==> config.mk <==
export PLATFORM = ihp-sg13g2
export DESIGN_NAME = tri_bus_arbiter
export DESIGN_NICKNAME = d
export VERILOG_FILES = /design/src/rtl/tri_bus_pkg.sv /design/src/rtl/rr_pick.sv /design/src/rtl/tri_bus_arbiter.sv
export SDC_FILE = /design/constraint.sdc
export NUM_CORES = 1
export LEC_CHECK = 0
export ABC_AREA = 1
export BUFFER_PORTS_ARGS = -buffer_cell sg13g2_buf_2
export CAP_MARGIN = 20
export CORE_MARGIN = 24
export CORE_UTILIZATION = 29
export CTS_CLUSTER_DIAMETER = 200
export DETAILED_ROUTE_END_ITERATION = 12
export PLACE_DENSITY = 0.48
export SLEW_MARGIN = 20
export SYNTH_ARGS = -nofsm -noshare
export SYNTH_HDL_FRONTEND = slang
export SYNTH_SLANG_ARGS = --single-unit
==> constraint.sdc <==
create_clock -name iClk -period 2.95 [get_ports iClk]
set_input_delay 0.59 -clock iClk [delete_from_list [all_inputs] [get_ports iClk]]
set_output_delay 0.59 -clock iClk [all_outputs]
set_load 0.01 [all_outputs]
==> src/rtl/tri_bus_pkg.sv <==
// Shared types and default constants for the tri-state bus arbiter.
// The helper wraps a round-robin candidate index back into 0..n-1.
package tri_bus_pkg;

  typedef enum logic [1:0] {
    IDLE  = 2'd0,
    GRANT = 2'd1,
    TURN  = 2'd2
  } state_t;

  localparam int DEF_N           = 4;
  localparam int DEF_MAX_HOLD    = 8;
  localparam int DEF_TURN_CYCLES = 1;

  function automatic int wrap_idx(input int base, input int off, input int n);
    return (base + off) % n;
  endfunction

endpackage

==> src/rtl/rr_pick.sv <==
// Combinational round-robin picker: the first requesting index at or after
// ptr, wrapping from N-1 back to 0.
module rr_pick
  import tri_bus_pkg::*;
#(
  parameter int N  = DEF_N,
  parameter int IW = $clog2(DEF_N)
) (
  input  logic [N-1:0]  req,
  input  logic [IW-1:0] ptr,
  output logic [N-1:0]  gnt,
  output logic [IW-1:0] index,
  output logic          valid
);

  logic [IW-1:0] w_cand [N];

  for (genvar i = 0; i < N; i++) begin : g_cand
    assign w_cand[i] = IW'(wrap_idx(int'(ptr), i, N));
  end

  always_comb begin
    // NOTE: every output gets a default before the loop, so no path can infer a latch.
    gnt   = '0;
    index = '0;
    valid = 1'b0;
    for (int i = 0; i < N; i++) begin
      if (!valid && req[w_cand[i]]) begin
        valid           = 1'b1;
        index           = w_cand[i];
        gnt[w_cand[i]]  = 1'b1;
      end
    end
  end

endmodule

==> src/rtl/tri_bus_arbiter.sv <==
// Round-robin arbiter for a shared tri-state bus: bounded tenures separated by
// dead turnaround cycles, with registered one-hot grants and driver enables.
module tri_bus_arbiter
  import tri_bus_pkg::*;
#(
  parameter int N           = DEF_N,
  parameter int MAX_HOLD    = DEF_MAX_HOLD,
  parameter int TURN_CYCLES = DEF_TURN_CYCLES
) (
  input  logic                 iClk,
  input  logic                 iRst_n,
  input  logic [N-1:0]         iReq,
  output logic [N-1:0]         oGnt,
  output logic [N-1:0]         oEna,
  output logic [$clog2(N)-1:0] oOwner,
  output logic                 oBusy
);

  localparam int IW = $clog2(N);
  localparam int HW = $clog2(MAX_HOLD) + 1;
  localparam int TW = $clog2(TURN_CYCLES) + 1;

  state_t        r_state, w_state_nxt;
  logic [N-1:0]  r_gnt, w_gnt_nxt;
  logic [IW-1:0] r_owner, w_owner_nxt;
  logic [IW-1:0] r_ptr, w_ptr_nxt;
  logic [HW-1:0] r_hcnt, w_hcnt_nxt;
  logic [TW-1:0] r_tcnt, w_tcnt_nxt;
  logic          r_busy, w_busy_nxt;

  logic [N-1:0]  w_pick_gnt;
  logic [IW-1:0] w_pick_idx;
  logic          w_pick_valid;
  logic          w_exit, w_turn_done, w_arb;
  logic [IW-1:0] w_ptr_inc;

  rr_pick #(.N(N), .IW(IW)) u_rr_pick (
    .req   (iReq),
    .ptr   (r_ptr),
    .gnt   (w_pick_gnt),
    .index (w_pick_idx),
    .valid (w_pick_valid)
  );

  // A tenure ends when its owner lets go or has used its full hold budget.
  assign w_exit      = !iReq[r_owner] || (r_hcnt == HW'(MAX_HOLD - 1));
  assign w_turn_done = (r_tcnt == TW'(TURN_CYCLES - 1));
  assign w_arb       = (r_state == IDLE) || ((r_state == TURN) && w_turn_done);
  assign w_ptr_inc   = (r_owner == IW'(N - 1)) ? '0 : r_owner + IW'(1);

  always_ff @(posedge iClk or negedge iRst_n) begin
    // NOTE: async clear drops the enables the moment reset asserts; non-blocking
    // assignments keep every register sampling pre-edge values.
    if (!iRst_n) begin
      r_state <= IDLE;
      r_gnt   <= '0;
      r_owner <= '0;
      r_ptr   <= '0;
      r_hcnt  <= '0;
      r_tcnt  <= '0;
      r_busy  <= 1'b0;
    end else begin
      r_state <= w_state_nxt;
      r_gnt   <= w_gnt_nxt;
      r_owner <= w_owner_nxt;
      r_ptr   <= w_ptr_nxt;
      r_hcnt  <= w_hcnt_nxt;
      r_tcnt  <= w_tcnt_nxt;
      r_busy  <= w_busy_nxt;
    end
  end

  always_comb begin
    w_state_nxt = r_state;
    case (r_state)
      IDLE:    if (w_pick_valid) w_state_nxt = GRANT;
      GRANT:   if (w_exit) w_state_nxt = TURN;
      TURN:    if (w_turn_done) w_state_nxt = w_pick_valid ? GRANT : IDLE;
      default: w_state_nxt = IDLE;
    endcase
  end

  always_comb begin
    w_gnt_nxt   = r_gnt;
    w_owner_nxt = r_owner;
    w_ptr_nxt   = r_ptr;
    w_hcnt_nxt  = r_hcnt;
    w_tcnt_nxt  = r_tcnt;
    w_busy_nxt  = (w_state_nxt != IDLE);
    if (w_arb) begin
      w_gnt_nxt   = w_pick_valid ? w_pick_gnt : '0;
      w_owner_nxt = w_pick_valid ? w_pick_idx : '0;
      w_hcnt_nxt  = '0;
    end else if (r_state == GRANT) begin
      if (w_exit) begin
        w_gnt_nxt   = '0;
        w_owner_nxt = '0;
        w_ptr_nxt   = w_ptr_inc;
        w_tcnt_nxt  = '0;
      end else begin
        w_hcnt_nxt = r_hcnt + HW'(1);
      end
    end else if (r_state == TURN) begin
      w_tcnt_nxt = r_tcnt + TW'(1);
    end
  end

  assign oGnt   = r_gnt;
  assign oEna   = r_gnt;
  assign oOwner = r_owner;
  assign oBusy  = r_busy;

endmodule
==> out/summary.md, run 1 <==
### Routing
- **remaining antenna violation count after routing** 0
- **number of detailed-routing iterations run before antenna repair** 4
- **Metal4 wire length** 89 um
- **Via Count** 979
- **Metal3 routed wirelength** 1710 um
- **detailed-route wire length per cell** 20.5 um
- **Metal2 wire length** 1790 um
- **number of remaining DRC errors** 0
- **drt first-iter violations** 72
- **Detailed Route WL** 3590 um
- **vias per cell** 5.59

### Final layout
- **Util after Layout** 32.9%
- **relative area change from synthesis to final layout** 9.40%
- **Net count, final** 183
- **count of inserted antenna diode cells** 0
- **fraction of layout instances using a drive strength above 1** 20.6%

### Floorplanning
- **Placeable Area** 6480 sq um
- **Vert. Die Dim** 130 um
- **initial standard-cell utilization of the core** 30.1%
- **number of well-tap cells placed** 0
- **I/O pin cnt** 17
- **number of standard-cell rows in the floorplan** 21
- **width of the die** 130 um
- **area of the die** 16,900 sq um

### Synthesis
- **sequential share of the synthesized area** 40.2%
- **Synth Cell Area** 1950 sq um
- **average instance area after synthesis** 12.7 sq um
- **net count after synthesis** 160
- **#FFs+latches synth** 16
- **number of synthesis warnings** 1
- **number of library cell types mapped by synthesis** 23
- **cells after synthesis** 154

### Clock network
- **number of post-CTS setup repair buffers** 0
- **sinks on the clock net** 16
- **number of levels in the clock H-tree** 2
- **Clk Tree Root Cell** sg13g2_buf_4
- **clock latency at the later pin of the worst-skew pair** 0.18 ns
- **Clock Tree Buf Depth** 2
- **number of buffers added to fix hold violations after cts** 0
- **Worst-path clk slew** 0.04 ns
- **Resize count post-CTS** 0
- **clock tree from TritonCTS** built
- **TritonCTS buffer count** 5

### Setup path
- **critical path arrival** 1.44 ns
- **depth of the most critical reg-to-reg path** 12
- **Worst path top cell family by delay** compound AO/OA/AOI/OAI gates
- **reg-to-reg startpoint** r_ptr[0]
- **Worst setup EP type** register
- **startpoint kind of the worst setup timing path** input pin
- **critical path launch point** iReq[0]
- **Required @ worst endpoint** 3.02 ns
- **crit path buf inv count** 2
- **critical-path maximum fanout** 6
- **cells along the critical path** buf_2 > inv_1 > o21ai_1 > nand3b_1 > a21oi_1 > nand2_1 > nand2_1
- **largest stage delay on the critical path** 0.25 ns
- **Max stage delay cell, worst path** sg13g2_a21oi_1
- **most frequent cell on the critical path** sg13g2_nand2_1
- **Levels on crit path** 7
- **type of the setup path with the least slack** input pin to register

### Timing
- **max-slew violation count** 0
- **Layout Skew** 0.00203 ns
- **maximum clock rate** 727 MHz
- **final setup violation count** 0
- **worst setup slack after layout** 1.58 ns
- **pins over their fanout limit** 0
- **part of the cycle the worst path needs** 46.6%
- **final critical-path required period** 1.37 ns
- **count of endpoints failing hold in the final timing report** 0
- **relative slew slack** 90.5%
- **unrepaired setup endpoints after global routing** no
- **worst hold slack across all endpoints** 0.275 ns
- **pin slew with the least headroom to its limit** 0.238 ns
- **Total Negative Setup Slacks** 0 ns

### Power and ir drop
- **ratio of total power to cell area** 475 nW/um^2
- **static power due to leakage** 276 nW
- **peak ir drop on the vdd network** 0.00223 V

### Global route
- **vias in the first global route** 968
- **maximum number of pins on one net before global-route repair** 9
- **number of antenna violations at the first check in global routing** 0
- **sum of overflow across all layers after global routing** 0
- **global-route wire length before repair** 5950 um
- **Total Routing Usage GR** 3.12%

### Place
- **placed wire-length estimate** 2930 um
- **PortBufs** 16
- **Placer Congestion** 0.514
- **pre-CTS setup slack** 1.37 ns

### Hold path
- **classification of the worst-slack hold path** register to register
- **start point of the worst min-delay path** r_hcnt[3]
- **Cells on Worst Hold Path** 2

### Flow run
- **MaxCap Viol Count** 0

### Run status
- **status** finished clean

-- final timing paths --
check                        endpoint  slack [ns]
max in group asynchronous     oEna[0]        2.04
min reg2reg                 r_hcnt[3]        0.27
max reg2reg                   oEna[2]        1.58
min                         r_hcnt[3]        0.27
min in group asynchronous  r_state[1]        0.61
max                           oEna[2]        1.58
-- state kept, by name, indices dropped and copies added (netlist names) --
signal / flops
r_tcnt: 1
r_state: 2
r_hcnt: 4
r_ptr: 2
oEna: 4
oOwner: 2
oBusy: 1
-- final cells by class --
cell class | instances | area, sq um
fill | 449 | 4340
multi-input combinational | 116 | 985
sequential | 16 | 784
timing repair buffer | 23 | 196
inverter | 15 | 96.2
clock buffer | 5 | 72.6
-- worst reg2reg max path, delay by kind of cell (launching register included) --
kind / cells / stage delay (ns)
simple gates: 9 / 0.61
buf+inv: 3 / 0.45
flops: 1 / 0.21
-- synthesized netlist by cell type, drive strengths merged --
cell / instances / share of area (%)
o21ai: 8 / 3.7
buf: 7 / 4.4
nand3: 3 / 1.4
inv: 15 / 4.9
nand3b: 2 / 1.3
nand2b: 2 / 0.93
or2: 1 / 0.47
dfrbpq: 16 / 40
nand4: 1 / 0.56
nand2: 59 / 23
xnor2: 2 / 1.5
nor2b: 6 / 3.0
nor3: 12 / 6.3
a21oi: 5 / 2.3
nor2: 15 / 6.0
-- cell families (layout without fill, tap and decap cells) --
kind of cell | count (synthesis) | count (layout) | synth area share [%]
AOI/OAI and AO/OA | 13 | 13 | 6.05
xor gates and xnor gates | 2 | 2 | 1.49
buffers and inverters | 22 | 43 | 9.30
DFF | 16 | 16 | 40.2
and+or+nand+nor | 101 | 101 | 43.0
-- power by group --
part,internal [mW],switching [mW]
sequential,0.399,0.0393
clock,0.0620,0.0499
combinational,0.176,0.287
-- metrics by stage --
step | cell area [sq um] | total power, mW | cells
2_1_floorplan | 1950 | 0.801 | 154
3_3_place_gp | 2060 | 0.908 | 170
3_5_place_dp | 2060 | 0.910 | 170
4_1_cts | 2130 | 1.03 | 175
5_1_grt | 2130 | 1.10 | 175
6_report | 2130 | 1.01 | 175
-- metal layers --
layer   up-vias  global-route usage [%]  part of all wire [%]
Metal1      536                       -                     -
Metal2      423                    7.56                    50
Metal3       20                    5.16                    48
Metal4        0                       0                   2.5
Metal5        -                       0                     0
-- layout by cell type, fill, tap and decap left out --
master           count
sg13g2_a21oi_1       5
sg13g2_buf_1         7
sg13g2_buf_2        16
sg13g2_buf_4         5
sg13g2_dfrbpq_1     16
sg13g2_inv_1        11
sg13g2_inv_2         2
sg13g2_inv_4         2
sg13g2_nand2_1      53
sg13g2_nand2_2       6
sg13g2_nand2b_1      2
sg13g2_nand3_1       3
sg13g2_nand3b_1      2
sg13g2_nand4_1       1
sg13g2_nor2_1       13
sg13g2_nor2_2        2
sg13g2_nor2b_1       5
sg13g2_nor2b_2       1
sg13g2_nor3_1       10
sg13g2_nor3_2        2
sg13g2_o21ai_1       8
sg13g2_or2_1         1
sg13g2_xnor2_1       2
Power figures use the tool's default switching activity.
==> run 2: changes to the inputs <==
clock period = 1.3 ns   (was 2.95 ns; I/O delays follow)
==> run 2 against run 1 <==
Effect of this change:
- setup slack got worse by 1.4 ns
- power increased by 130%
- final area increased by 0.85%
- first-iteration DRC count decreased by 26%
- critical path type is now register to register
- critical path depth increased by 3
- largest power group unchanged
- highest routed layer unchanged
==> out/summary.md, run 2 (same netlist as run 1, synthesis figures left out) <==
### Place
- **PortBufs** 16
- **Placer Congestion** 0.512
- **pre-CTS setup slack** 0.0794 ns
- **placed wire-length estimate** 3060 um

### Final layout
- **count of inserted antenna diode cells** 0
- **relative area change from synthesis to final layout** 10.3%
- **most common cell after layout, fill and taps aside** sg13g2_nand2_1
- **top library cells by usage in the layout, fill and taps aside** 53 x sg13g2_nand2_1, 17 x sg13g2_buf_2, 15 x sg13g2_dfrbpq_1
- **fraction of layout instances using a drive strength above 1** 22.2%
- **Net count, final** 184

### Clock network
- **clock tree from TritonCTS** built
- **Clock Tree Buf Depth** 2
- **TritonCTS buffer count** 5
- **sinks on the clock net** 16
- **number of levels in the clock H-tree** 2
- **Clk Tree Root Cell** sg13g2_buf_4
- **clock latency at the later pin of the worst-skew pair** 0.18 ns
- **Worst-path clk slew** 0.04 ns
- **number of post-CTS setup repair buffers** 0

### Run status
- **status** finished clean

### Global route
- **maximum number of pins on one net before global-route repair** 9
- **vias in the first global route** 1,021
- **Total Routing Usage GR** 3.27%
- **number of antenna violations at the first check in global routing** 0
- **sum of overflow across all layers after global routing** 0
- **global-route wire length before repair** 6340 um

### Floorplanning
- **width of the die** 130 um
- **area of the die** 16,900 sq um
- **initial standard-cell utilization of the core** 30.1%
- **Vert. Die Dim** 130 um
- **number of standard-cell rows in the floorplan** 21
- **I/O pin cnt** 17
- **Placeable Area** 6480 sq um
- **number of well-tap cells placed** 0

### Timing
- **max-slew violation count** 0
- **pins over their fanout limit** 0
- **relative slew slack** 92.4%
- **worst setup slack after layout** 0.154 ns
- **worst hold slack across all endpoints** 0.275 ns
- **final critical-path required period** 1.15 ns
- **unrepaired setup endpoints after global routing** yes
- **Layout Skew** 0.00403 ns
- **pin slew with the least headroom to its limit** 0.191 ns
- **part of the cycle the worst path needs** 88.1%
- **count of endpoints failing hold in the final timing report** 0
- **maximum clock rate** 873 MHz
- **final setup violation count** 0

### Routing
- **number of detailed-routing iterations run before antenna repair** 4
- **remaining antenna violation count after routing** 0
- **Metal4 wire length** 49 um
- **Metal2 wire length** 1890 um
- **Metal3 routed wirelength** 1750 um
- **number of remaining DRC errors** 0
- **Via Count** 980
- **vias per cell** 5.57
- **Detailed Route WL** 3690 um
- **drt first-iter violations** 53
- **detailed-route wire length per cell** 21.0 um

### Flow run
- **MaxCap Viol Count** 0

### Setup path
- **Worst setup EP type** register
- **type of the setup path with the least slack** register to register
- **Required @ worst endpoint** 1.37 ns
- **critical path arrival** 1.21 ns
- **startpoint kind of the worst setup timing path** register
- **critical-path maximum fanout** 8

### Power and ir drop
- **peak ir drop on the vdd network** 0.00437 V
- **ratio of total power to cell area** 1080 nW/um^2
- **static power due to leakage** 272 nW

### Hold path
- **classification of the worst-slack hold path** register to register

## run 2: cell count changes in the layout (fill, tap and decap cells not counted), sizes merged
cell  delta
buf      +1
## run 2: final timing paths
check                         start   endpoint  slack [ns]  depth (start not counted)
max                        r_ptr[0]  oOwner[0]        0.15                         10
min                          r_tcnt     r_tcnt        0.28                          1
max reg2reg                r_ptr[0]  oOwner[0]        0.15                         10
min reg2reg                  r_tcnt     r_tcnt        0.28                          1
max in group asynchronous    iRst_n    oEna[0]        0.75                          2
min in group asynchronous    iRst_n    oEna[2]        0.31                          1
## run 2: repair_timing
action | in CTS | in global routing
gates resized for setup | 0 | 2
setup endpoints to repair | 0 | 5
hold buffers | 0 | 0
## run 2: metal layers
layer	global-route usage, %	part of all wire, %	vias up
Metal2	7.93	51	436
Metal5	0	0	-
Metal1	-	-	534
Metal4	0	1.3	0
Metal3	5.43	47	10
## run 2: through the flow
| step | total power, mW | setup TNS (ns) | cells | utilization (%) | cell area, sq um |
|---|---|---|---|---|---|
| final | 2.32 | 0 | 176 | 33.2 | 2150 |
| after global routing | 2.54 | -0.00182 | 176 | 33.2 | 2150 |
| after CTS | 2.35 | 0 | 176 | 33.1 | 2140 |
| after detailed placement | 2.09 | 0 | 171 | 32.0 | 2070 |
| after global placement | 2.09 | 0 | 171 | 32.0 | 2070 |
| after floorplan | 1.82 | 0 | 154 | - | 1950 |
## run 2: cell type report
cell class              count  area (sq um)
inverters                  15          96.2
fillers                   462          4330
repair buffers             24           205
flip-flops and latches     16           786
multi-input cells         116           992
clock buffers               5          72.6
## run 2: critical path: stages (launching register included)
cell and delay (ns):
sg13g2_dfrbpq_2 0.24, sg13g2_buf_2 0.14, sg13g2_nand2_1 0.05, sg13g2_nand2_1 0.06
sg13g2_nand2_1 0.07, sg13g2_nand3_1 0.17, sg13g2_nor3_2 0.12, sg13g2_nor2_2 0.06
sg13g2_nand2_1 0.04, sg13g2_nand2_1 0.05, sg13g2_nand2_1 0.03
## run 2: report_power, final
group	switching, mW	internal (mW)
Sequential	0.113	0.910
Clock	0.113	0.141
Combinational	0.636	0.409
